Note: the PDK is modified. The flow below ran on ASAP7 with modified .lib files, in which the cells' delays, pin capacitances and power were randomly rescaled. The results are therefore not those of the original ASAP7. The other PDK files (.lef, .gds, wire RC) are unchanged.

`src/rtl/neighbor_index_gen_v3_if.sv`:
```
// neighbor_index_gen_v3_if: candidate beat stream between the neighbour index generator and its consumer.
// Signals: out_valid/out_ready handshake, out_last final-beat flag, out_phase (1 single, 2 pair),
// row1/row2 changed variable indices, col1/col2 new symbols, div_col1/div_col2 reference symbols.
// Modports: master (generator side), slave (consumer side).
interface neighbor_index_gen_v3_if #(
    parameter int J = 14,
    parameter int A = 2
);
    localparam int AWIDTH  = $clog2(A) + 1;
    localparam int J_WIDTH = $clog2(J) + 1;

    logic               out_valid;
    logic               out_ready;
    logic               out_last;
    logic [1:0]         out_phase;
    logic [J_WIDTH-1:0] row1;
    logic [J_WIDTH-1:0] row2;
    logic [AWIDTH-1:0]  col1;
    logic [AWIDTH-1:0]  col2;
    logic [AWIDTH-1:0]  div_col1;
    logic [AWIDTH-1:0]  div_col2;

    modport master (
        output out_valid, out_last, out_phase, row1, row2, col1, col2, div_col1, div_col2,
        input  out_ready
    );

    modport slave (
        input  out_valid, out_last, out_phase, row1, row2, col1, col2, div_col1, div_col2,
        output out_ready
    );
endinterface

```
`src/rtl/neighbor_index_gen_v3.sv`:
```
// neighbor_index_gen_v3: enumerates every single- and pair-variable neighbour of a captured
// reference assignment x0 and streams them as multiplier/divisor row/column index beats.
// Ports: clk; rst_n (synchronous, active-low); x_initial/x_initial_tvalid capture x0 while not busy;
// start/mode/J_index/j_active launch an enumeration (snapshotted at start); abort cancels it;
// out_if (master) carries the candidate beats; busy, done (one-cycle pulse) and cand_count
// (handshakes since the last accepted start) report progress.
module neighbor_index_gen_v3 #(
    parameter int J = 14,
    parameter int A = 2,
    localparam int AWIDTH  = $clog2(A) + 1,
    localparam int J_WIDTH = $clog2(J) + 1,
    localparam int CNT_W   = 2 * J_WIDTH + 2 * AWIDTH
) (
    input  logic                    clk,
    input  logic                    rst_n,
    input  logic [J*AWIDTH-1:0]     x_initial,
    input  logic                    x_initial_tvalid,
    input  logic                    start,
    input  logic [1:0]              mode,
    input  logic [J_WIDTH-1:0]      J_index,
    input  logic [J_WIDTH-1:0]      j_active,
    input  logic                    abort,
    neighbor_index_gen_v3_if.master out_if,
    output logic                    busy,
    output logic                    done,
    output logic [CNT_W-1:0]        cand_count
);
    // One extra bit so stepping past the last variable (j+2) never wraps.
    localparam int JX = J_WIDTH + 1;
    localparam int AX = AWIDTH + 1;
    localparam logic [AWIDTH-1:0] DMAX = AWIDTH'(A - 1);
    localparam logic [AWIDTH-1:0] ONE  = AWIDTH'(1);

    typedef enum logic [1:0] {IDLE, SINGLE, PAIR, DONE} state_t;

    state_t              state_q, state_d;
    logic [J*AWIDTH-1:0] x0_q;
    logic [J_WIDTH-1:0]  ji_q, ja_q, j1_q, j2_q;
    logic [1:0]          mode_q;
    logic [AWIDTH-1:0]   d1_q, d2_q;
    logic [CNT_W-1:0]    cnt_q;

    logic [JX-1:0]       first_in, second_in, ja_in, first_q, second_q, jaq, j1n, j2n;
    logic                single_start, pair_start, single_end, pair_end, pairs_follow;
    logic                d1_max, d2_max, valid, hs, accept;
    logic [AWIDTH-1:0]   s1, s2;

    // Next eligible index after j: only one variable can be excluded, so skip at most one.
    function automatic logic [JX-1:0] nxt(input logic [JX-1:0] j, input logic [J_WIDTH-1:0] ex);
        return (j + JX'(1) == JX'(ex)) ? j + JX'(2) : j + JX'(1);
    endfunction

    function automatic logic [AWIDTH-1:0] sym(input logic [J*AWIDTH-1:0] x, input logic [J_WIDTH-1:0] j);
        logic [AWIDTH-1:0] s;
        s = '0;
        for (int i = 0; i < J; i++)
            if (j == J_WIDTH'(i)) s = x[i*AWIDTH +: AWIDTH];
        return s;
    endfunction

    // (s + d) mod A in one extra bit so the sum cannot overflow for any A.
    function automatic logic [AWIDTH-1:0] inc(input logic [AWIDTH-1:0] s, input logic [AWIDTH-1:0] d);
        logic [AX-1:0] t;
        t = {1'b0, s} + {1'b0, d};
        return AWIDTH'(t >= AX'(A) ? t - AX'(A) : t);
    endfunction

    always_comb begin
        first_in     = (J_index == '0) ? JX'(1) : JX'(0);
        second_in    = nxt(first_in, J_index);
        ja_in        = JX'(j_active);
        // n >= 1 iff the first eligible index is active; n >= 2 likewise for the second.
        single_start = (mode == 2'd1 || mode == 2'd2) && first_in < ja_in;
        pair_start   = mode[1] && second_in < ja_in;
        first_q      = (ji_q == '0) ? JX'(1) : JX'(0);
        second_q     = nxt(first_q, ji_q);
        jaq          = JX'(ja_q);
        j1n          = nxt({1'b0, j1_q}, ji_q);
        j2n          = nxt({1'b0, j2_q}, ji_q);
        d1_max       = d1_q == DMAX;
        d2_max       = d2_q == DMAX;
        single_end   = d1_max && j1n >= jaq;
        // Final pair: j2 is the last eligible index and j1 sits directly before it.
        pair_end     = d1_max && d2_max && j2n >= jaq && j1n == {1'b0, j2_q};
        pairs_follow = mode_q == 2'd2 && second_q < jaq;
        valid        = state_q == SINGLE || state_q == PAIR;
        hs           = valid && out_if.out_ready && !abort;
        accept       = !valid && start && !abort;
        s1           = sym(x0_q, j1_q);
        s2           = sym(x0_q, j2_q);
    end

    always_ff @(posedge clk) begin
        if (!rst_n) state_q <= IDLE;
        else        state_q <= state_d;
    end

    always_comb begin
        state_d = state_q;
        case (state_q)
            IDLE, DONE: state_d = !start ? IDLE : single_start ? SINGLE : pair_start ? PAIR : DONE;
            SINGLE:     if (hs && single_end) state_d = pairs_follow ? PAIR : DONE;
            PAIR:       if (hs && pair_end) state_d = DONE;
            default:    state_d = IDLE;
        endcase
        if (abort) state_d = IDLE;
    end

    always_ff @(posedge clk) begin
        if (!rst_n) begin
            x0_q   <= '0;
            ji_q   <= '0;
            ja_q   <= '0;
            mode_q <= '0;
            j1_q   <= '0;
            j2_q   <= '0;
            d1_q   <= '0;
            d2_q   <= '0;
            cnt_q  <= '0;
        end else begin
            if (!valid && x_initial_tvalid) x0_q <= x_initial;
            if (accept) begin
                ji_q   <= J_index;
                ja_q   <= j_active;
                mode_q <= mode;
                cnt_q  <= '0;
                j1_q   <= J_WIDTH'(first_in);
                j2_q   <= J_WIDTH'(second_in);
                d1_q   <= ONE;
                d2_q   <= ONE;
            end else if (hs) begin
                cnt_q <= cnt_q + CNT_W'(1);
                if (state_q == SINGLE) begin
                    if (single_end) begin
                        // Preload the first pair so the pair phase starts without a bubble.
                        j1_q <= J_WIDTH'(first_q);
                        j2_q <= J_WIDTH'(second_q);
                        d1_q <= ONE;
                        d2_q <= ONE;
                    end else if (d1_max) begin
                        j1_q <= J_WIDTH'(j1n);
                        d1_q <= ONE;
                    end else begin
                        d1_q <= d1_q + ONE;
                    end
                end else begin
                    d2_q <= d2_max ? ONE : d2_q + ONE;
                    if (d2_max) begin
                        d1_q <= d1_max ? ONE : d1_q + ONE;
                        if (d1_max) begin
                            if (j2n < jaq) begin
                                j2_q <= J_WIDTH'(j2n);
                            end else begin
                                j1_q <= J_WIDTH'(j1n);
                                j2_q <= J_WIDTH'(nxt(j1n, ji_q));
                            end
                        end
                    end
                end
            end
        end
    end

    // Beat fields are decoded from registered position and x0, so they hold during stalls.
    always_comb begin
        out_if.out_valid = valid;
        out_if.out_phase = state_q == SINGLE ? 2'd1 : state_q == PAIR ? 2'd2 : 2'd0;
        out_if.out_last  = state_q == SINGLE ? single_end && !pairs_follow : state_q == PAIR && pair_end;
        out_if.row1      = valid ? j1_q : '0;
        out_if.col1      = valid ? inc(s1, d1_q) : '0;
        out_if.div_col1  = valid ? s1 : '0;
        out_if.row2      = state_q == PAIR ? j2_q : '0;
        out_if.col2      = state_q == PAIR ? inc(s2, d2_q) : '0;
        out_if.div_col2  = state_q == PAIR ? s2 : '0;
        busy             = valid;
        done             = state_q == DONE;
    end

    assign cand_count = cnt_q;
endmodule

```
`src/flat_wrapper.sv`:
```
// flat-port wrapper written by rule: the top's interface ports become plain ports
module neighbor_index_gen_v3_flat 
#(
    parameter int J = 14,
    parameter int A = 2,
    localparam int AWIDTH  = $clog2(A) + 1,
    localparam int J_WIDTH = $clog2(J) + 1,
    localparam int CNT_W   = 2 * J_WIDTH + 2 * AWIDTH
)
  (clk, rst_n, x_initial, x_initial_tvalid, start, mode, J_index, j_active, abort, busy, done, cand_count, out_if_out_valid, out_if_out_last, out_if_out_phase, out_if_row1, out_if_row2, out_if_col1, out_if_col2, out_if_div_col1, out_if_div_col2, out_if_out_ready);
  neighbor_index_gen_v3_if #(.J(J), .A(A)) out_if_i ();
  input  logic clk;
  input  logic rst_n;
  input  logic [J*AWIDTH-1:0] x_initial;
  input  logic x_initial_tvalid;
  input  logic start;
  input  logic [1:0] mode;
  input  logic [J_WIDTH-1:0] J_index;
  input  logic [J_WIDTH-1:0] j_active;
  input  logic abort;
  output logic busy;
  output logic done;
  output logic [CNT_W-1:0] cand_count;
  output wire logic [$bits(out_if_i.out_valid)-1:0] out_if_out_valid;
  output wire logic [$bits(out_if_i.out_last)-1:0] out_if_out_last;
  output wire logic [$bits(out_if_i.out_phase)-1:0] out_if_out_phase;
  output wire logic [$bits(out_if_i.row1)-1:0] out_if_row1;
  output wire logic [$bits(out_if_i.row2)-1:0] out_if_row2;
  output wire logic [$bits(out_if_i.col1)-1:0] out_if_col1;
  output wire logic [$bits(out_if_i.col2)-1:0] out_if_col2;
  output wire logic [$bits(out_if_i.div_col1)-1:0] out_if_div_col1;
  output wire logic [$bits(out_if_i.div_col2)-1:0] out_if_div_col2;
  input wire logic [$bits(out_if_i.out_ready)-1:0] out_if_out_ready;
  assign out_if_out_valid = out_if_i.out_valid;
  assign out_if_out_last = out_if_i.out_last;
  assign out_if_out_phase = out_if_i.out_phase;
  assign out_if_row1 = out_if_i.row1;
  assign out_if_row2 = out_if_i.row2;
  assign out_if_col1 = out_if_i.col1;
  assign out_if_col2 = out_if_i.col2;
  assign out_if_div_col1 = out_if_i.div_col1;
  assign out_if_div_col2 = out_if_i.div_col2;
  assign out_if_i.out_ready = out_if_out_ready;
  neighbor_index_gen_v3 #(.J(J), .A(A)) u_core (.clk(clk), .rst_n(rst_n), .x_initial(x_initial), .x_initial_tvalid(x_initial_tvalid), .start(start), .mode(mode), .J_index(J_index), .j_active(j_active), .abort(abort), .out_if(out_if_i), .busy(busy), .done(done), .cand_count(cand_count));
endmodule
```
`config.mk`:
```
export PLATFORM = asap7
export DESIGN_NAME = neighbor_index_gen_v3_flat
export DESIGN_NICKNAME = d
export VERILOG_FILES = /design/src/rtl/neighbor_index_gen_v3_if.sv /design/src/rtl/neighbor_index_gen_v3.sv /design/src/flat_wrapper.sv
export SDC_FILE = /design/constraint.sdc
export NUM_CORES = 1
export LEC_CHECK = 0
export BC_NLDM_LIB_FILES = /design/modified/asap7sc7p5t_AO_RVT_FF_nldm_211120.lib /design/modified/asap7sc7p5t_INVBUF_RVT_FF_nldm_220122.lib /design/modified/asap7sc7p5t_OA_RVT_FF_nldm_211120.lib /design/modified/asap7sc7p5t_SIMPLE_RVT_FF_nldm_211120.lib /design/modified/asap7sc7p5t_SEQ_RVT_FF_nldm_220123.lib
export BUFFER_PORTS_ARGS = -buffer_cell BUFx4_ASAP7_75t_R
export CORE_ASPECT_RATIO = 1.75
export CORE_MARGIN = 1
export CORE_UTILIZATION = 35
export CORNER = BC
export DETAILED_ROUTE_END_ITERATION = 7
export GPL_ROUTABILITY_DRIVEN = 1
export PLACE_DENSITY_LB_ADDON = 0.12
export SETUP_SLACK_MARGIN = 15.0
export SLEW_MARGIN = 20
export SYNTH_ARGS = -nofsm -noshare
export SYNTH_HDL_FRONTEND = slang
export SYNTH_SLANG_ARGS = --single-unit
```
`constraint.sdc`:
```
# times in ps, capacitances in fF
create_clock -name clk -period 600 [get_ports clk]
set_clock_uncertainty 5 [all_clocks]
set_input_delay 120 -clock clk [delete_from_list [all_inputs] [get_ports clk]]
set_output_delay 120 -clock clk [all_outputs]
set_load 10 [all_outputs]
```
`asap7_excerpts/config.mk`:
```
# From asap7/config.mk (excerpt)
# A value set with ?= is a default, which the design's own settings replace.
export DONT_USE_CELLS          = *x1p*_ASAP7* *xp*_ASAP7*
export DONT_USE_CELLS          += SDF* ICG*
export MIN_ROUTING_LAYER       ?= M2
export MIN_CLK_ROUTING_LAYER   ?= M4
export MAX_ROUTING_LAYER       ?= M7
```
`asap7_excerpts/tech.lef`:
```
# From asap7/lef/asap7_tech_1x_201209.lef (excerpt)
LAYER M1
  TYPE ROUTING ;
  DIRECTION VERTICAL ;
  PITCH 0.036 ;
  WIDTH 0.018 ;
END M1
LAYER M2
  TYPE ROUTING ;
  DIRECTION HORIZONTAL ;
  WIDTH 0.018 ;
  PITCH 0.045 0.036 ;
END M2
LAYER M3
  TYPE ROUTING ;
  DIRECTION VERTICAL ;
  PITCH 0.036 ;
  WIDTH 0.018 ;
END M3
LAYER M4
  TYPE ROUTING ;
  DIRECTION HORIZONTAL ;
  PITCH 0.048 ;
  WIDTH 0.024 ;
END M4
LAYER M5
  TYPE ROUTING ;
  DIRECTION VERTICAL ;
  PITCH 0.048 ;
  WIDTH 0.024 ;
END M5
LAYER M6
  TYPE ROUTING ;
  DIRECTION HORIZONTAL ;
  PITCH 0.064 ;
  WIDTH 0.032 ;
END M6
LAYER M7
  TYPE ROUTING ;
  DIRECTION VERTICAL ;
  PITCH 0.064 ;
  WIDTH 0.032 ;
  TYPE ROUTING ;
  DIRECTION VERTICAL ;
END M7
# From asap7/lef/asap7sc7p5t_28_R_1x_220121a.lef (excerpt)
SITE asap7sc7p5t
  CLASS CORE ;
  SIZE 0.054 BY 0.270 ;
END asap7sc7p5t
```
`asap7_excerpts/setRC.tcl`:
```
# From asap7/setRC.tcl (excerpt)
# Resistance in kohm and capacitance in fF, per um of wire. Final timing uses extracted values instead.
set_layer_rc -layer M2 -resistance 4.62311E-02 -capacitance 1.84542E-01
set_layer_rc -layer M3 -resistance 3.63251E-02 -capacitance 1.53955E-01
set_layer_rc -layer M4 -resistance 2.03083E-02 -capacitance 1.89434E-01
set_layer_rc -layer M5 -resistance 1.93005E-02 -capacitance 1.71593E-01
set_layer_rc -layer M6 -resistance 1.18619E-02 -capacitance 1.76146E-01
set_layer_rc -layer M7 -resistance 1.25311E-02 -capacitance 1.47030E-01
set_wire_rc -signal -resistance 3.23151E-02 -capacitance 1.73323E-01
set_wire_rc -clock -resistance 5.13971E-02 -capacitance 1.44549E-01
```
`asap7_excerpts/modified/cells.lib`:
```
/* modified .lib (not the original values) */
/* An excerpt, not the whole library; the values are the modified ones that the flow read. It holds,
   for a selection of cell families, the type with the most total area after synthesis of run 1.
   Some cells of the worst setup path after layout of run 1 are included. Delay tables are given for
   some arcs of that path, cut to the rows and columns near its slews and loads. Of an arc's
   conditions, only those that set its delay on the path are kept. The other tables are samples, cut
   to their first index points. All files have the units and conditions of the first. Everything
   else is left out. */
/* /design/modified/asap7sc7p5t_AO_RVT_FF_nldm_211120.lib (modified) */
library (asap7sc7p5t_AO_RVT_FF_nldm_211120) {
  delay_model : table_lookup;
  capacitive_load_unit (1,ff);
  leakage_power_unit : "1pW";
  time_unit : "1ps";
  voltage_unit : "1V";
  nom_voltage : 0.77;
  lu_table_template (delay_template_7x7_x1) {
    variable_1 : input_net_transition;
    variable_2 : total_output_net_capacitance;
  }
  cell (AO21x1_ASAP7_75t_R) {
    area : 0.08748;
    leakage_power () {
      value : 109.08;
    }
    pin (Y) {
      direction : output;
      function : "(A1 * A2) + (B)";
    }
    pin (A1) {
      direction : input;
      capacitance : 0.434006;
    }
    pin (A2) {
      direction : input;
      capacitance : 0.443921;
    }
    pin (B) {
      direction : input;
      capacitance : 0.444124;
    }
  }
  cell (AO32x1_ASAP7_75t_R) {
    area : 0.11664;
    pin (Y) {
      direction : output;
      function : "(A1 * A2 * A3) + (B1 * B2)";
      timing () {
        related_pin : "A3";
        timing_sense : positive_unate;
        timing_type : combinational;
        when : "(A1 * A2 * B1 * !B2)";
        cell_rise (delay_template_7x7_x1) {
          index_1 ("10, 20");
          index_2 ("1.44, 2.88");
          values ( \
            "21.2033, 25.8632", \
            "22.4936, 27.1676" \
          );
        }
      }
    }
    pin (A1) {
      direction : input;
      capacitance : 0.389153;
    }
    pin (A2) {
      direction : input;
      capacitance : 0.328816;
    }
    pin (A3) {
      direction : input;
      capacitance : 0.362214;
    }
    pin (B1) {
      direction : input;
      capacitance : 0.340136;
    }
    pin (B2) {
      direction : input;
      capacitance : 0.310162;
    }
  }
}
/* /design/modified/asap7sc7p5t_INVBUF_RVT_FF_nldm_220122.lib (modified) */
library (asap7sc7p5t_INVBUF_RVT_FF_nldm_211120) {
  lu_table_template (delay_template_7x7_x1) {
    variable_1 : input_net_transition;
    variable_2 : total_output_net_capacitance;
  }
  power_lut_template (power_template_7x7_x1) {
    variable_1 : input_transition_time;
    variable_2 : total_output_net_capacitance;
  }
  cell (BUFx2_ASAP7_75t_R) {
    area : 0.0729;
    leakage_power () {
      value : 112.202;
    }
    pin (Y) {
      direction : output;
      function : "A";
      internal_power () {
        related_pin : "A";
        rise_power (power_template_7x7_x1) {
          index_1 ("5, 10, 20");
          index_2 ("1.44, 2.88");
          values ( \
            "0.187005, 0.195539", \
            "0.181407, 0.188838", \
            "0.176655, 0.181846" \
          );
        }
      }
    }
    pin (A) {
      direction : input;
      capacitance : 0.530879;
    }
  }
  cell (BUFx6f_ASAP7_75t_R) {
    area : 0.1458;
    pin (Y) {
      direction : output;
      function : "A";
      timing () {
        related_pin : "A";
        timing_sense : positive_unate;
        timing_type : combinational;
        cell_rise (delay_template_7x7_x1) {
          index_1 ("5, 10, 20");
          index_2 ("2.88, 5.76, 11.52, 23.04");
          values ( \
            "19.0053, 21.8931, 26.8869, 36.0587", \
            "21.6838, 24.557, 29.5074, 38.6755", \
            "25.9937, 28.9002, 33.872, 43.0957" \
          );
        }
      }
    }
    pin (A) {
      direction : input;
      capacitance : 1.22651;
    }
  }
  cell (INVx1_ASAP7_75t_R) {
    area : 0.04374;
    leakage_power () {
      value : 62.9493;
    }
    pin (Y) {
      direction : output;
      function : "!A";
      timing () {
        related_pin : "A";
        timing_sense : negative_unate;
        timing_type : combinational;
        cell_rise (delay_template_7x7_x1) {
          index_1 ("5, 10");
          index_2 ("0.72, 1.44");
          values ( \
            "6.17767, 8.52665", \
            "7.93568, 10.5269" \
          );
        }
      }
    }
    pin (A) {
      direction : input;
      capacitance : 0.499113;
    }
  }
}
/* /design/modified/asap7sc7p5t_OA_RVT_FF_nldm_211120.lib (modified) */
library (asap7sc7p5t_OA_RVT_FF_nldm_211120) {
  lu_table_template (delay_template_7x7_x1) {
    variable_1 : input_net_transition;
    variable_2 : total_output_net_capacitance;
  }
  power_lut_template (power_template_7x7_x1) {
    variable_1 : input_transition_time;
    variable_2 : total_output_net_capacitance;
  }
  cell (OA211x2_ASAP7_75t_R) {
    area : 0.11664;
    leakage_power () {
      value : 234.023;
    }
    pin (Y) {
      direction : output;
      function : "(A1 * B * C) + (A2 * B * C)";
      timing () {
        related_pin : "C";
        timing_sense : positive_unate;
        timing_type : combinational;
        when : "(A1 * A2 * B)";
        cell_fall (delay_template_7x7_x1) {
          index_1 ("10, 20");
          index_2 ("1.44, 2.88, 5.76");
          values ( \
            "41.8591, 46.1189, 52.8746", \
            "46.6489, 50.9159, 57.6496" \
          );
        }
      }
      internal_power () {
        related_pin : "C";
        when : "(!A1 * A2 * B)";
        rise_power (power_template_7x7_x1) {
          index_1 ("5, 10");
          index_2 ("1.44, 2.88");
          values ( \
            "0.326526, 0.335062", \
            "0.323498, 0.331745" \
          );
        }
      }
    }
    pin (A1) {
      direction : input;
      capacitance : 0.400463;
    }
    pin (A2) {
      direction : input;
      capacitance : 0.42211;
    }
    pin (B) {
      direction : input;
      capacitance : 0.323393;
    }
    pin (C) {
      direction : input;
      capacitance : 0.330973;
    }
  }
}
/* /design/modified/asap7sc7p5t_SIMPLE_RVT_FF_nldm_211120.lib (modified) */
library (asap7sc7p5t_SIMPLE_RVT_FF_nldm_250407) {
  lu_table_template (delay_template_7x7) {
    variable_1 : input_net_transition;
    variable_2 : total_output_net_capacitance;
  }
  cell (AND3x1_ASAP7_75t_R) {
    area : 0.08748;
    cell_leakage_power : 104.461;
    leakage_power () {
      value : 104.461;
    }
    pin (Y) {
      direction : output;
      function : "(A * B * C)";
    }
    pin (A) {
      direction : input;
      capacitance : 0.483458;
    }
    pin (B) {
      direction : input;
      capacitance : 0.453211;
    }
    pin (C) {
      direction : input;
      capacitance : 0.477609;
    }
  }
  cell (AND5x1_ASAP7_75t_R) {
    area : 0.11664;
    pin (Y) {
      direction : output;
      function : "(A * B * C * D * E)";
      timing () {
        related_pin : "D";
        timing_sense : positive_unate;
        timing_type : combinational;
        cell_rise (delay_template_7x7) {
          index_1 ("10, 20, 40");
          index_2 ("5.76, 11.52, 23.04");
          values ( \
            "55.9139, 76.3082, 115.327", \
            "57.6086, 77.977, 116.998", \
            "60.3213, 80.7588, 119.786" \
          );
        }
      }
    }
    pin (A) {
      direction : input;
      capacitance : 0.418678;
    }
    pin (B) {
      direction : input;
      capacitance : 0.385569;
    }
    pin (C) {
      direction : input;
      capacitance : 0.384523;
    }
    pin (D) {
      direction : input;
      capacitance : 0.384285;
    }
    pin (E) {
      direction : input;
      capacitance : 0.4147;
    }
  }
  cell (MAJx2_ASAP7_75t_R) {
    area : 0.13122;
    cell_leakage_power : 242.261;
    leakage_power () {
      value : 242.261;
    }
    pin (Y) {
      direction : output;
      function : "(A * B) + (A * C) + (B * C)";
      timing () {
        related_pin : "A";
        timing_sense : positive_unate;
        timing_type : combinational;
        cell_rise (delay_template_7x7) {
          index_1 ("5, 10");
          index_2 ("1.44, 2.88");
          values ( \
            "31.4821, 36.3528", \
            "34.2183, 39.0814" \
          );
        }
      }
    }
    pin (A) {
      direction : input;
      capacitance : 0.580878;
    }
    pin (B) {
      direction : input;
      capacitance : 1.10062;
    }
    pin (C) {
      direction : input;
      capacitance : 0.947813;
    }
  }
  cell (NAND2x1_ASAP7_75t_R) {
    area : 0.08748;
    cell_leakage_power : 121.948;
    leakage_power () {
      value : 121.948;
    }
    pin (Y) {
      direction : output;
      function : "(!A) + (!B)";
      timing () {
        related_pin : "A";
        timing_sense : negative_unate;
        timing_type : combinational;
        cell_rise (delay_template_7x7) {
          index_1 ("5, 10, 20");
          index_2 ("0.72, 1.44, 2.88");
          values ( \
            "8.22024, 10.3426, 14.4683", \
            "9.95762, 12.0927, 16.2464", \
            "13.032, 15.5724, 19.8898" \
          );
        }
      }
    }
    pin (A) {
      direction : input;
      capacitance : 0.798445;
    }
    pin (B) {
      direction : input;
      capacitance : 0.799607;
    }
  }
  cell (NOR2x1_ASAP7_75t_R) {
    area : 0.08748;
    cell_leakage_power : 60.0935;
    leakage_power () {
      value : 60.0935;
    }
    pin (Y) {
      direction : output;
      function : "(!A * !B)";
      timing () {
        related_pin : "A";
        timing_sense : negative_unate;
        timing_type : combinational;
        cell_rise (delay_template_7x7) {
          index_1 ("5, 10");
          index_2 ("0.72, 1.44, 2.88");
          values ( \
            "7.34494, 9.38989, 13.3896", \
            "8.66425, 10.7745, 14.7941" \
          );
        }
      }
    }
    pin (A) {
      direction : input;
      capacitance : 0.81708;
    }
    pin (B) {
      direction : input;
      capacitance : 0.828143;
    }
  }
  cell (OR3x1_ASAP7_75t_R) {
    area : 0.08748;
    cell_leakage_power : 101.929;
    leakage_power () {
      value : 101.929;
    }
    pin (Y) {
      direction : output;
      function : "(A) + (B) + (C)";
      timing () {
        related_pin : "B";
        timing_sense : positive_unate;
        timing_type : combinational;
        cell_fall (delay_template_7x7) {
          index_1 ("10, 20");
          index_2 ("1.44, 2.88, 5.76");
          values ( \
            "38.1304, 45.2331, 57.5851", \
            "41.8009, 48.9188, 61.271" \
          );
        }
      }
    }
    pin (A) {
      direction : input;
      capacitance : 0.431439;
    }
    pin (B) {
      direction : input;
      capacitance : 0.404703;
    }
    pin (C) {
      direction : input;
      capacitance : 0.426537;
    }
  }
  cell (XNOR2x2_ASAP7_75t_R) {
    area : 0.16038;
    cell_leakage_power : 287.119;
    leakage_power () {
      value : 287.119;
    }
    pin (Y) {
      direction : output;
      function : "(A * B) + (!A * !B)";
      timing () {
        related_pin : "B";
        timing_sense : non_unate;
        timing_type : combinational;
        cell_rise (delay_template_7x7) {
          index_1 ("20, 40");
          index_2 ("1.44, 2.88, 5.76");
          values ( \
            "39.987, 43.7011, 50.3759", \
            "45.8938, 49.6116, 56.2899" \
          );
        }
      }
    }
    pin (A) {
      direction : input;
      capacitance : 0.703456;
    }
    pin (B) {
      direction : input;
      capacitance : 0.659321;
    }
  }
}
/* /design/modified/asap7sc7p5t_SEQ_RVT_FF_nldm_220123.lib (modified) */
library (asap7sc7p5t_SEQ_RVT_FF_nldm_220123) {
  lu_table_template (delay_template_7x7) {
    variable_1 : input_net_transition;
    variable_2 : total_output_net_capacitance;
  }
  power_lut_template (passive_power_template_7x1) {
    variable_1 : input_transition_time;
  }
  cell (DFFHQNx1_ASAP7_75t_R) {
    area : 0.2916;
    leakage_power () {
      value : 322.494;
    }
    pin (QN) {
      direction : output;
      function : "IQN";
    }
    pin (CLK) {
      direction : input;
      capacitance : 0.396728;
      internal_power () {
        when : "(!D * !QN)";
        fall_power (passive_power_template_7x1) {
          index_1 ("5, 10");
          values ( \
            "0.649645, 0.644401" \
          );
        }
      }
    }
    pin (D) {
      direction : input;
      capacitance : 0.472226;
    }
    ff (IQN,IQNN) {
      clocked_on : "CLK";
      next_state : "!D";
    }
  }
  cell (DFFHQNx2_ASAP7_75t_R) {
    area : 0.30618;
    pin (QN) {
      direction : output;
      function : "IQN";
      timing () {
        related_pin : "CLK";
        timing_sense : non_unate;
        timing_type : rising_edge;
        cell_fall (delay_template_7x7) {
          index_1 ("10, 20, 40");
          index_2 ("2.88, 5.76");
          values ( \
            "52.3679, 59.8704", \
            "55.5114, 63.0131", \
            "60.0561, 67.5532" \
          );
        }
      }
    }
    pin (CLK) {
      direction : input;
      capacitance : 0.396689;
    }
    pin (D) {
      direction : input;
      capacitance : 0.47238;
    }
    ff (IQN,IQNN) {
      clocked_on : "CLK";
      next_state : "!D";
    }
  }
}
```
The following results are with the modified .lib, not the original.
After elaboration in Yosys (flattened, before gate mapping)
Index checks and enable logic that the tools add are counted.

Flip-flop bits (word level): 70. Output and inout port bits: 38. Word-level logic and storage cells: 203. Bits of input ports: 46.

Order comparisons: 8. Mux-type cells: 79. Eq/ne operators: 45. $add $sub $neg: 17. Bitwise operators: 1. Reduce and logical (&&, ||, !) cells: 41.

Operators with widths (count): $mux W2 (47); $mux W5 (18); $eq A5 B4 Y1 const B (12); $eq A5 B3 Y1 const B (8); $eq A6 B5 Y1 (6); $lt A6 B5 Y1 (4); $mux W6 (4); $eq A5 B2 Y1 const B (4); $logic_not A5 Y1 (4); $add A6 B1 Y6 const B (3); $logic_and A1 B1 Y1 (16); $add A14 B1 Y14 const B (1); $add A5 B1 Y6 const B (2); $add A5 B2 Y6 const B (2); $add A6 B2 Y6 const B (2); $ge A6 B5 Y1 (2); $eq A5 B1 Y1 const B (2); $reduce_and A2 Y1 (5); $mux W1 (9); $reduce_bool A3 Y1 (3); $eq A2 B1 Y1 const B (4); $eq A2 B2 Y1 const B (4); $add A2 B2 Y3 (2); $ge A3 B2 Y1 const B (2); 14 further kinds (25).

Depth between registers and ports, before layout
Gate-level depths: netlist of run 1.

Word-level depth: 19. Gate-level depth with buffers: 15. Depth with buffers taken out: 11.

Least setup slack after synthesis of run 1
OpenSTA, ideal clock, no wires.

Kind: reg-to-output. Start point: reg u_core.j1_q[4]. End point: out out_if_out_last. Stages on the path, launching flop included: 15. Arrival time: 504.1 ps. Slack: -29.1 ps. Data required time: 475.0 ps. Path through: DFFHQNx1 BUFx2 OR4x1 AND4x1 OA211x2 BUFx2 BUFx2 AO221x1 OAI21x1 XNOR2x2 OA211x2 AND4x1 AND5x1 AO32x1 BUFx2.

Word-level cells in the longest chain between the ends: 7.

RTL lines: from (decl) (RTL line neighbor_index_gen_v3.sv:38) `logic [J_WIDTH-1:0] ji_q, ja_q, j1_q, j2_q;`; from (signal assigned) (RTL line neighbor_index_gen_v3.sv:127) `j1_q <= J_WIDTH'(first_in);`; from (signal assigned) (RTL line neighbor_index_gen_v3.sv:136) `j1_q <= J_WIDTH'(first_q);`; from (signal assigned) (RTL line neighbor_index_gen_v3.sv:141) `j1_q <= J_WIDTH'(j1n);`; $add A5 B1 Y6 (RTL line neighbor_index_gen_v3.sv:50) `return (j + JX'(1) == JX'(ex)) ? j + JX'(2) : j + JX'(1);`; $eq A6 B5 Y1 (RTL line neighbor_index_gen_v3.sv:50); $mux W6 * (RTL line neighbor_index_gen_v3.sv:50); $ge A6 B5 Y1 / $eq A6 B5 Y1 (equally long branches) (RTL line neighbor_index_gen_v3.sv:82, neighbor_index_gen_v3.sv:84); $logic_and A1 B1 Y1 (on tied branches) (RTL line neighbor_index_gen_v3.sv:82, neighbor_index_gen_v3.sv:84); $logic_and A1 B1 Y1 (RTL line neighbor_index_gen_v3.sv:168) `out_if.out_last = state_q == SINGLE ? single_end && !pairs_follow : state_q == PAIR && pair_end;`; $mux W1 * (RTL line neighbor_index_gen_v3.sv:168); to (decl) (RTL line flat_wrapper.sv:25) `output wire logic [$bits(out_if_i.out_last)-1:0] out_if_out_last;`.

Mark *: on every way between the ends. The rest lies on a longest branch, timed or not.

Worst setup path after layout of run 1
Start point: reg u_core.j1_q[2]. End point: out out_if_out_last.

Same word-level chain as after synthesis.

The excerpt's cells in the synthesized netlist of run 1
Instances and area: DFFHQNx1 (count 70, total area 20.412 um^2); OA211x2 (count 60, total area 6.998 um^2); BUFx2 (count 89, total area 6.488 um^2); NAND2x1 (count 63, total area 5.511 um^2); OR3x1 (count 60, total area 5.249 um^2); XNOR2x2 (count 25, total area 4.010 um^2); AO21x1 (count 40, total area 3.499 um^2); AND3x1 (count 36, total area 3.149 um^2); INVx1 (count 56, total area 2.449 um^2); NOR2x1 (count 23, total area 2.012 um^2); AO32x1 (count 6, total area 0.700 um^2); AND5x1 (count 3, total area 0.350 um^2); BUFx6f (count 1, total area 0.146 um^2); MAJx2 (count 1, total area 0.131 um^2); other types (26) (count 174, total area 21.010 um^2); all cells (count 707, total area 82.115 um^2).

Worst setup path after layout of run 1, arc by arc
Extracted parasitics: loads include the wires, and delays are computed at the effective capacitance, not at the whole load.

Kind: reg-to-output. Clock arrival at the launching flip-flop: 83.7 ps.

Arcs: DFFHQNx2 (pins CLK to QN, edges rise to fall, wire delay to the input 0.0 ps, slew at the input 24.2 ps, fanout 7, load 4.73 fF, arc delay 60.9 ps); XOR2x2 (pins A to Y, edges fall to rise, wire delay to the input 0.7 ps, slew at the input 31.7 ps, fanout 1, load 0.73 fF, arc delay 46.7 ps); XNOR2x2 (pins B to Y, edges rise to fall, wire delay to the input 0.1 ps, slew at the input 11.6 ps, fanout 2, load 1.16 fF, arc delay 41.9 ps); OA211x2 (pins C to Y, edges fall to fall, wire delay to the input 0.0 ps, slew at the input 12.7 ps, fanout 6, load 4.56 fF, arc delay 51.2 ps); AND4x1 (pins B to Y, edges fall to fall, wire delay to the input 0.2 ps, slew at the input 28.6 ps, fanout 2, load 1.56 fF, arc delay 24.6 ps); OR3x1 (pins B to Y, edges fall to fall, wire delay to the input 0.0 ps, slew at the input 13.7 ps, fanout 3, load 2.34 fF, arc delay 43.9 ps); XNOR2x2 (pins B to Y, edges fall to rise, wire delay to the input 0.2 ps, slew at the input 28.6 ps, fanout 1, load 0.54 fF, arc delay 40.2 ps); AND4x1 (pins C to Y, edges rise to rise, wire delay to the input 0.0 ps, slew at the input 10.9 ps, fanout 1, load 0.91 fF, arc delay 29.2 ps); AND5x1 (pins D to Y, edges rise to rise, wire delay to the input 0.1 ps, slew at the input 14.5 ps, fanout 2, load 0.95 fF, arc delay 39.7 ps); AO32x1 (pins A3 to Y, edges rise to rise, wire delay to the input 0.1 ps, slew at the input 17.7 ps, fanout 1, load 1.51 fF, arc delay 22.3 ps); BUFx6f (pins A to Y, edges rise to rise, wire delay to the input 0.2 ps, slew at the input 15.2 ps, fanout 1, load 10.11 fF, arc delay 30.2 ps).

Arrival time: 517.0 ps. Data required time: 475.0 ps. Slack: -42.0 ps.

The following results are with the modified .lib, not the original.
==> summary.txt, run 1 <==
Global route
  – Overall Global Routing Usage: 8.97%
  – Largest net degree at the start of global routing: 56
  – First-pass GRT wire length: 3360 µm
  – Top Usage Layer GRT: M3
  – Vias in the first global route: 6,379
  – GRT M4 Usage: 2.16%
  – GR Overflow Total: 0
  – Grt M2 use: 16.3%
  – GR Util M3: 21.0%

CTS
  – CTS Sinks: 70
  – Clock Tree Root: BUFx4
  – CTS buffer count: 9
  – Reg clk slew, reported paths: 25 ps
  – Clock tree from TritonCTS: done
  – Clock Latency Late Sink: 85 ps
  – CTS H-Tree Depth: 3
  – Clock tree buffer depth: 2
  – Hold Buf Count CTS: 0

Yosys
  – Synth async-reset ratio: 0%
  – Synth warn: 1
  – Syn Area/Cell: 0.116 µm²
  – Register area share after synthesis: 24.9%
  – Synthesized Nets: 753
  – Post-Syn Instances: 707
  – Synthesized area: 82.1 µm²
  – Synthesized flop and latch total: 70
  – Yosys cell types: 40
  – Prevailing post-synth register cell: DFFHQNx1

Final layout
  – Post-layout net count: 823
  – Inserted Diodes: 0
  – Area Growth Syn to Fin: 18.6%
  – Share of cells above drive strength 1: 44.7%

Floorplanning
  – Die Span X: 13.6 µm
  – Core box area: 230 µm²
  – FP Rows: 74
  – Initial Utilization: 35.7%
  – Io pins: 84
  – Height of the chip: 22.3 µm
  – Die area: 302 µm²

Critical path
  – Capture point of the worst reg-to-reg path: u_core.cand_count[13]
  – Critical path class: reg2out
  – Highest fanout seen on the critical path: 7
  – CP required: 475 ps
  – CP endpoint kind: primary output
  – CP arrival: 517 ps
  – Reg2Reg Setup Slack: 87 ps
  – FF-to-FF path depth: 11
  – Nature of the critical path startpoint: flop
  – Worst r2r src: u_core.state_q[0]

Detailed routing
  – Final WL: 2230 µm
  – Antenna Violating Nets Remaining: 0
  – Vias: 6,643
  – 1st-iter DRT viols: 139
  – # DRC: 0
  – Drt pass-1 iters: 2
  – WL/cell: 2.40 µm
  – Drt via density: 7.15

Timing
  – Final Hold Vio Count: 0
  – Period minus WS final: 642 ps
  – Worst slew margin: 54.5%
  – Max frequency: 1.56 GHz
  – Tcrit/Tclk final: 107%
  – Slew Viols, Final: 0
  – Least-Margin Pin Slew: 146 ps
  – Hold WS: 49.5 ps
  – RSZ-0062 raised after global routing: true
  – Final Setup Violations: 6
  – Setup TNS: -101 ps
  – Slack of the critical path: -42.0 ps

Pwr
  – Sequential Power Share: 38.7%
  – Internal power: 0.000328 W
  – Leak: 119 nW
  – Net Sw Frac: 31.5%
  – Clock share of power: 21.4%
  – Peak supply drop: 927 µV
  – Comb pwr share: 39.9%
  – P_sw: 0.000151 W
  – Power density cells: 4920 nW/µm²

Placement
  – Port bufs: 83
  – Gpl congestion: 0.587
  – Post-DP HPWL: 1750 µm

Run status
  – Status: finished with violations
  – Failing checks: setup timing

Job
  – Max-cap violation count: 0

Hold path
  – HP Start: u_core.cand_count[11]
  – WHS Path Cells: 2
  – Hold endpoint: u_core.cand_count[11]
  – Hold Crit Class: reg2reg
==> cells by family (layout without fill, tap and decap cells) <==
| family | after synthesis | in the layout | synth area share (%) |
|---|---|---|---|
| simple gates | 258 | 258 | 28.7 |
| compound gates | 196 | 197 | 28.2 |
| buf+inv | 147 | 219 | 11.2 |
| flops | 70 | 70 | 24.9 |
| xor+xnor | 35 | 36 | 6.87 |
| fa+ha+maj | 1 | 1 | 0.160 |
==> synth_stat cells (3+ instances only) <==
cell type / number / area [µm²]
AO21x1: 40 / 3.50
NOR2x1: 23 / 2.01
AND4x1: 12 / 1.22
XNOR2x2: 25 / 4.01
OA211x2: 60 / 7.00
OAI22x1: 7 / 1.02
OA21x2: 20 / 2.04
AO32x1: 6 / 0.700
NAND2x1: 63 / 5.51
OR3x1: 60 / 5.25
DFFHQNx1: 70 / 20.4
OR2x2: 10 / 0.875
OR4x1: 13 / 1.33
INVx1: 56 / 2.45
AOI22x1: 3 / 0.437
OAI21x1: 15 / 1.75
AND5x1: 3 / 0.350
AOI21x1: 14 / 1.63
XOR2x2: 8 / 1.28
AND3x1: 36 / 3.15
BUFx2: 89 / 6.49
AND2x2: 29 / 2.54
AOI211x1: 5 / 0.875
NAND3x1: 4 / 0.642
OA22x2: 11 / 1.60
AO221x1: 3 / 0.437
NOR3x1: 3 / 0.481
==> metal layers <==
metal	vias up	wire, µm	part of all wire (%)
M3	321	1270	57
M6	0	0	0
M5	0	99	4.4
M7	-	0	0
M2	3657	738	33
M1	2604	-	-
M4	61	123	5.5
==> worst max path at each step <==
| stage | slack [ps] | from | endpoint | cells after the start |
|---|---|---|---|---|
| 2_1_floorplan | 14 | u_core.ji_q[2] | out_if_out_last | 13 |
| 3_3_place_gp | 19 | u_core.j1_q[1] | out_if_out_last | 11 |
| 3_5_place_dp | 13 | u_core.j1_q[1] | out_if_out_last | 11 |
| 4_1_cts | -44 | u_core.j2_q[1] | out_if_out_last | 12 |
| 5_1_grt | -57 | u_core.ji_q[4] | out_if_out_last | 11 |
| 6_report | -42 | u_core.j1_q[2] | out_if_out_last | 10 |
==> power by group through the flow <==
| stage | Clock, W | Combinational (W) | Sequential [W] |
|---|---|---|---|
| 2_1_floorplan | 0 | 0.000156 | 0.000186 |
| 3_3_place_gp | 0 | 0.000177 | 0.000192 |
| 3_5_place_dp | 0 | 0.000178 | 0.000191 |
| 4_1_cts | 0.000105 | 0.000189 | 0.000185 |
| 5_1_grt | 0.000111 | 0.000198 | 0.000186 |
| 6_report | 0.000103 | 0.000191 | 0.000185 |
==> worst max-delay path, stage by stage (launching register included) <==
cell,delay (ps)
DFFHQNx2,61
XOR2x2,47
XNOR2x2,42
OA211x2,51
AND4x1,25
OR3x1,44
XNOR2x2,40
AND4x1,29
AND5x1,40
AO32x1,22
BUFx6f,30
==> per-stage QoR <==
stage / power [W] / cell area, µm² / std cells / utilization, % / setup WS, ps
6_report: 0.000479 / 97.4 / 929 / 42.4 / -42.0
5_1_grt: 0.000496 / 97.4 / 929 / 42.4 / -56.7
3_3_place_gp: 0.000369 / 91.2 / 880 / 39.7 / 18.6
4_1_cts: 0.000480 / 97.0 / 926 / 42.2 / -43.7
3_5_place_dp: 0.000369 / 91.2 / 880 / 39.7 / 12.9
2_1_floorplan: 0.000342 / 82.4 / 707 / - / 14.3
==> registers in the layout, indices dropped and copies added, names as in the netlist <==
register           flops
u_core.mode_q          2
u_core.state_q         2
u_core.j1_q            5
u_core.ja_q            5
u_core.ji_q            5
u_core.x0_q           28
u_core.j2_q            5
u_core.d1_q            2
u_core.d2_q            2
u_core.cand_count     14
==> cells in the final DEF, fill, tap and decap left out, types with 3 or more instances in the layout <==
| cell type | n |
|---|---|
| AO32x1 | 6 |
| DFFHQNx1 | 65 |
| AOI21x1 | 14 |
| OR3x1 | 58 |
| BUFx4 | 83 |
| OAI22x1 | 7 |
| XNOR2x2 | 25 |
| AND3x1 | 35 |
| BUFx3 | 53 |
| XOR2x2 | 8 |
| OR2x2 | 10 |
| INVx4 | 3 |
| NOR3x1 | 3 |
| INVx1 | 54 |
| BUFx6f | 19 |
| OA21x2 | 20 |
| OA211x2 | 61 |
| NAND2x1 | 63 |
| AOI22x1 | 3 |
| AND2x2 | 27 |
| NOR2x1 | 23 |
| AO221x1 | 3 |
| AND5x1 | 3 |
| AND4x1 | 12 |
| OAI21x1 | 15 |
| OR4x1 | 13 |
| AO21x1 | 40 |
| NAND3x1 | 4 |
| DFFHQNx2 | 5 |
| AOI211x1 | 5 |
| OA22x2 | 11 |
==> timing repair <==
item / in CTS / in global routing
cloned: 3 / 0
gates resized for setup: 39 / 7
hold endpoints to repair: 0 / 0
endpoints found under the setup margin: 9 / 7
setup buffers: 28 / 4
pin swaps: 24 / 12
==> cell type report <==
| type | instances | area, µm² |
|---|---|---|
| clock buffer | 12 | 1.41 |
| timing repair buffer | 148 | 15.4 |
| fill | 1238 | 132 |
| inverter | 56 | 2.57 |
| tap | 148 | 4.32 |
| multi-input combinational | 492 | 53.0 |
| clock inverter | 3 | 0.219 |
| sequential | 70 | 20.5 |
Note: power is estimated with default switching activity, not from simulation.
==> inputs of run 2 (changes only) <==
--- a/config.mk
+++ b/config.mk
@@ -14,7 +14,9 @@
 export DETAILED_ROUTE_END_ITERATION = 7
 export GPL_ROUTABILITY_DRIVEN = 1
 export PLACE_DENSITY_LB_ADDON = 0.12
+export RECOVER_POWER = 25
 export SETUP_SLACK_MARGIN = 15.0
+export SKIP_CTS_REPAIR_TIMING = 1
 export SLEW_MARGIN = 20
 export SYNTH_ARGS = -nofsm -noshare
 export SYNTH_HDL_FRONTEND = slang
The following results are with the modified .lib, not the original.
==> run 2 against run 1 <==
Compared with the run above: the flow still finishes with violations (setup timing); via count fell by 1.6%; core utilization fell by 0.63 points; maximum frequency fell by 1.4%; critical path type unchanged; highest routed layer unchanged.
==> summary.txt, run 2 (synthesis gave the netlist of run 1 again) <==
Run status
  – Status: finished with violations
  – Failing checks: setup timing

Final layout
  – Max FFs per register: 28 (unchanged)
  – Post-layout net count: 810 (-1.6%)
  – Share of cells above drive strength 1: 44.1% (-0.55 points)
  – Largest Register: u_core.x0_q
  – Core Util, Final: 41.8% (-0.63 points)
  – Most frequent cells in the layout: BUFx4 (84), DFFHQNx1 (65), NAND2x1 (63)
  – Non-Filler Instances: 916 (-1.4%)
  – Area Growth Syn to Fin: 16.8%
  – Inserted Diodes: 0 (unchanged)
  – Final instance area: 96.0 µm² (-1.5%)
  – Commonest non-fill, non-tap cell in the layout: BUFx4

Detailed routing
  – M4 wire length: 128 µm (+4.1%)
  – M2 WL: 723 µm (-2.0%)
  – Final WL: 2200 µm (-1.1%)
  – 1st-iter DRT viols: 167 (+20%)
  – # DRC: 0 (unchanged)
  – M3 WL: 1270 µm (+0.55%)
  – Antenna Violating Nets Remaining: 0 (unchanged)
  – Drt pass-1 iters: 4 (+2)
  – Drt via density: 7.14 (-0.21%)
  – WL/cell: 2.40 µm (+0.33%)
  – Vias: 6,536 (-1.6%)

Hold path
  – Hold Crit Class: reg2reg

Timing
  – Worst slew margin: 55.7% (+1.2 points)
  – Slew Viols, Final: 0 (unchanged)
  – Final Setup Violations: 3 (-3)
  – Least-Margin Pin Slew: 142 ps (-3.84 ps)
  – Tcrit/Tclk final: 109% (+1.5 points)
  – Period minus WS final: 651 ps (+9.30 ps)
  – RSZ-0062 raised after global routing: true
  – Final Hold Vio Count: 0 (unchanged)
  – Max frequency: 1.54 GHz (-1.4%)
  – Slack of the critical path: -51.3 ps (-9.30 ps)

Pwr
  – Power density cells: 4950 nW/µm² (+0.63%)
  – Net Sw Frac: 31.5% (+0.035 points)
  – Sequential Power Share: 39.1% (+0.4 points)
  – Peak supply drop: 952 µV (+2.7%)
  – Leak: 116 nW (-2.6%)
  – Clock share of power: 21.6% (+0.2 points)
  – Total chip power: 0.000475 W (-0.86%)
  – Comb pwr share: 39.3% (-0.6 points)
  – P_sw: 0.000150 W (-0.75%)
  – Internal power: 0.000325 W (-0.91%)

Critical path
  – Crit path from: u_core.j2_q[0]
  – Worst r2r src: u_core.state_q[0]
  – Worst stage delay on the critical path: 62 ps (+2 ps)
  – Highest fanout seen on the critical path: 6 (-1)
  – WP buf/inv: 3 (+2)
  – Nature of the critical path startpoint: flop
  – CP arrival: 526 ps (+9 ps)
  – Reg2Reg Setup Slack: 87 ps (about the same)
  – Cell family with most CP delay: compound AO/OA/AOI/OAI gates
  – Most common cell on crit path: BUFx6f
  – Crit path depth: 12 (+2)
  – Capture point of the worst reg-to-reg path: u_core.cand_count[13]
  – Slowest CP cell: DFFHQNx2
  – CP endpoint kind: primary output
  – FF-to-FF path depth: 11 (unchanged)
  – CP required: 475 ps (about the same)
  – Critical Path Sink: out_if_out_last
  – CP Cell Sequence: BUFx6f > BUFx6f > OR4x1 > AO22x1 > AO21x1 > OA21x2 > MAJx2 > AND4x1 > AOI22x1 > AND5x1 > AO32x1 > BUFx6f
  – Critical path class: reg2out

Global route
  – Vias in the first global route: 6,144 (-3.7%)
  – Overall Global Routing Usage: 8.74% (-0.23 points)
  – Largest net degree at the start of global routing: 56 (unchanged)
  – GR Overflow Total: 0 (unchanged)
  – First-pass GRT wire length: 3270 µm (-2.8%)

CTS
  – CTS H-Tree Depth: 3 (unchanged)
  – Clock Tree Root: BUFx4
  – Clock tree buffer depth: 2 (unchanged)
  – CTS buffer count: 9 (unchanged)
  – CTS Sinks: 70 (unchanged)
  – Reg clk slew, reported paths: 27 ps (+2 ps)
  – Clock Latency Late Sink: 85 ps (about the same)
  – Clock tree from TritonCTS: done

Floorplanning
  – FP Rows: 74 (unchanged)
  – Core box area: 230 µm² (unchanged)
  – Io pins: 84 (unchanged)
  – Die area: 302 µm² (unchanged)
  – Die Span X: 13.6 µm (unchanged)
  – Initial Utilization: 35.7% (unchanged)
  – Height of the chip: 22.3 µm (unchanged)

Placement
  – Place WS: 12.9 ps (unchanged)
  – Placed inst area: 91.2 µm² (unchanged)
  – Gpl congestion: 0.587 (unchanged)
  – Post-DP HPWL: 1750 µm (unchanged)
  – Port bufs: 83 (unchanged)
  – Placed Cells: 880 (unchanged)

Job
  – Max-cap violation count: 0 (unchanged)
==> run 2: per-layer routing <==
| layer | GRT usage [%] | vias to the layer above | share of wire, % |
|---|---|---|---|
| M7 | 0 | - | 0 |
| M6 | 0 | 0 | 0 |
| M5 | 2.97 | 0 | 3.5 |
| M4 | 2.13 | 53 | 5.8 |
| M3 | 20.6 | 317 | 58 |
| M2 | 16.1 | 3587 | 33 |
| M1 | - | 2579 | - |
==> run 2: layout make-up <==
class	instances	area, µm²
Clock buffer	12	1.41
Clock inverter	3	0.219
Fill cell	1241	134
Inverter	56	2.58
Multi-Input combinational cell	491	52.8
Sequential cell	70	20.5
Tap cell	148	4.32
Timing Repair Buffer	136	14.1
==> run 2: power by group through the flow <==
stage / logic, W / registers [W] / clock network (W)
final: 0.000187 / 0.000186 / 0.000103
after global routing: 0.000194 / 0.000187 / 0.000111
after CTS: 0.000178 / 0.000185 / 0.000105
after detailed placement: 0.000178 / 0.000191 / 0
after global placement: 0.000177 / 0.000192 / 0
after floorplan: 0.000156 / 0.000186 / 0
==> run 2: how the worst min path moves through the flow <==
stage                          start                    end  slack [ps]  depth (start not counted)
2_1_floorplan   u_core.cand_count[4]   u_core.cand_count[4]          46                          2
3_3_place_gp    u_core.cand_count[4]   u_core.cand_count[4]          48                          2
3_5_place_dp   u_core.cand_count[11]  u_core.cand_count[11]          48                          2
4_1_cts        u_core.cand_count[11]  u_core.cand_count[11]          50                          2
5_1_grt        u_core.cand_count[11]  u_core.cand_count[11]          52                          2
6_report       u_core.cand_count[11]  u_core.cand_count[11]          50                          2
==> run 2: tightest hold or removal path, stage by stage, from the launching register on <==
cell and delay [ps]:
DFFHQNx1 48, NAND2x1 7, AND3x1 14
==> run 2: metrics by stage <==
stage               setup TNS [ps]  hold slack (ps)
floorplan                        0             46.1
global placement                 0             48.3
detailed placement               0             48.4
CTS                           -249             49.9
global route                  -149             51.8
finish                       -80.9             49.5
==> inputs of run 3 (changes only) <==
--- a/config.mk
+++ b/config.mk
@@ -13,6 +13,7 @@
 export CORNER = BC
 export DETAILED_ROUTE_END_ITERATION = 7
 export GPL_ROUTABILITY_DRIVEN = 1
+export MAX_ROUTING_LAYER = M5
 export PLACE_DENSITY_LB_ADDON = 0.12
 export RECOVER_POWER = 25
 export SETUP_SLACK_MARGIN = 15.0
The following results are with the modified .lib, not the original.
==> run 3 against run 2 <==
Compared with the run above: the flow still finishes with violations (setup timing); core utilization increased by 0.057 points; hold slack improved by 0.099 ps; highest routed layer unchanged; via count increased by 1.7%; combinational power about the same; final cell count decreased by 0.22%; clock power increased by 18%; sequential power about the same.
==> summary.txt, run 3 (synthesis gave the netlist of run 1 again) <==
CTS
  – Reg clk slew, reported paths: 26 ps (about the same)
  – Clock Latency Late Sink: 85 ps (about the same)
  – Clock tree from TritonCTS: done
  – CTS H-Tree Depth: 3 (unchanged)
  – Clock tree buffer depth: 2 (unchanged)
  – CTS buffer count: 9 (unchanged)
  – CTS Sinks: 70 (unchanged)
  – Clock Tree Root: BUFx4

Critical path
  – Most common cell on crit path: BUFx6f
  – Highest fanout seen on the critical path: 8 (+2)
  – CP arrival: 527 ps (about the same)
  – WP buf/inv: 3 (unchanged)
  – CP endpoint kind: primary output
  – Worst stage delay on the critical path: 64 ps (about the same)
  – CP Cell Sequence: BUFx6f > NOR2x1 > XNOR2x2 > OA211x2 > BUFx6f > AO21x1 > NAND2x1 > OA211x2 > AND4x1 > AND5x1 > AO32x1 > BUFx6f
  – CP required: 475 ps (about the same)
  – Slowest CP cell: DFFHQNx2
  – Critical path class: reg2out
  – Cell family with most CP delay: compound AO/OA/AOI/OAI gates
  – Nature of the critical path startpoint: flop

Detailed routing
  – Vias: 6,646 (+1.7%)
  – WL/cell: 2.41 µm (+0.13%)
  – Antenna Violating Nets Remaining: 0 (unchanged)
  – # DRC: 0 (unchanged)
  – 1st-iter DRT viols: 166 (-0.60%)
  – Final WL: 2200 µm (about the same)
  – Drt via density: 7.27 (+1.9%)
  – Drt pass-1 iters: 4 (unchanged)

Placement
  – Post-DP HPWL: 1750 µm (about the same)
  – Place WS: 18.1 ps (+5.21 ps)
  – Gpl congestion: 0.643 (+9.4%)
  – Port bufs: 83 (unchanged)

Timing
  – Period minus WS final: 652 ps (+0.471 ps)
  – Tcrit/Tclk final: 109% (about the same)
  – Max frequency: 1.53 GHz (about the same)
  – Least-Margin Pin Slew: 99.3 ps (-42.5 ps)
  – Slew Viols, Final: 0 (unchanged)
  – Final Hold Vio Count: 0 (unchanged)
  – RSZ-0062 raised after global routing: true
  – Final Setup Violations: 3 (unchanged)
  – Hold WS: 49.6 ps (+0.0990 ps)
  – Slack of the critical path: -51.8 ps (-0.471 ps)
  – Worst slew margin: 69.0% (+13 points)

Hold path
  – Hold Crit Class: reg2reg

Floorplanning
  – Io pins: 84 (unchanged)
  – Height of the chip: 22.3 µm (unchanged)
  – Initial Utilization: 35.7% (unchanged)
  – FP Rows: 74 (unchanged)
  – Core box area: 230 µm² (unchanged)
  – Die area: 302 µm² (unchanged)
  – Die Span X: 13.6 µm (unchanged)

Final layout
  – Most frequent cells in the layout: BUFx4 (83), DFFHQNx1 (64), NAND2x1 (63)
  – Largest Register: u_core.x0_q
  – Area Growth Syn to Fin: 17.0%
  – Commonest non-fill, non-tap cell in the layout: BUFx4
  – Post-layout net count: 808 (-0.25%)
  – Core Util, Final: 41.8% (+0.057 points)
  – Inserted Diodes: 0 (unchanged)
  – Share of cells above drive strength 1: 44.0% (-0.15 points)
  – Max FFs per register: 28 (unchanged)

Pwr
  – Power density cells: 5140 nW/µm² (+3.9%)
  – Peak supply drop: 1280 µV (+34%)
  – Leak: 116 nW (-0.28%)

Global route
  – GR Overflow Total: 0 (unchanged)
  – Largest net degree at the start of global routing: 56 (unchanged)
  – Vias in the first global route: 6,262 (+1.9%)
  – Overall Global Routing Usage: 11.6% (+2.8 points)
  – First-pass GRT wire length: 3320 µm (+1.7%)

Job
  – Max-cap violation count: 0 (unchanged)

Run status
  – Status: finished with violations
  – Failing checks: setup timing
## run 3: path summary, 6_finish.rpt
| path | depth (start not counted) | slack [ps] | to | start |
|---|---|---|---|---|
| max reg2reg | 14 | 64 | u_core.j2_q[2] | u_core.j1_q[1] |
| min reg2reg | 2 | 50 | u_core.cand_count[11] | u_core.cand_count[11] |
| max | 12 | -52 | out_if_out_last | u_core.j1_q[1] |
| min | 2 | 50 | u_core.cand_count[11] | u_core.cand_count[11] |
## run 3: tightest hold or removal path, cell delays in order, from the launching register on
cell and delay, ps:
DFFHQNx1 48, NAND2x1 7, AND3x1 15
## run 3: through the flow
step	TNS [ps]	cells	total power [W]	area (µm²)
2_1_floorplan	0	707	0.000342	82.4
3_3_place_gp	0	879	0.000372	91.2
3_5_place_dp	0	881	0.000371	91.6
4_1_cts	-252	896	0.000490	93.6
5_1_grt	-147	914	0.000512	96.1
6_report	-81.9	914	0.000494	96.1
## run 3: per-layer routing
metal  wire length [µm]  up-vias  global-route usage (%)
M7                    0        -                       -
M6                    0        0                       -
M5                   82        0                    3.07
M4                  125       59                    1.74
M3                 1250      333                    20.7
M2                  739     3681                    16.8
M1                    -     2573                       -
## run 3: cell type report
| cell class | instances | area, µm² |
|---|---|---|
| Timing Repair Buffer | 135 | 14.0 |
| Inverter | 56 | 2.55 |
| Clock buffer | 13 | 1.85 |
| Clock inverter | 2 | 0.146 |
| Sequential cell | 70 | 20.5 |
| Fill cell | 1178 | 134 |
| Tap cell | 148 | 4.32 |
| Multi-Input combinational cell | 490 | 52.7 |
## run 3: where the power goes
part / leakage, nW / internal, W / switching, W
Clock: 2.25 / 0.0000652 / 0.0000571
Sequential: 24.9 / 0.000171 / 0.0000140
Combinational: 88.7 / 0.000106 / 0.0000809
Total: 116 / 0.000342 / 0.000152
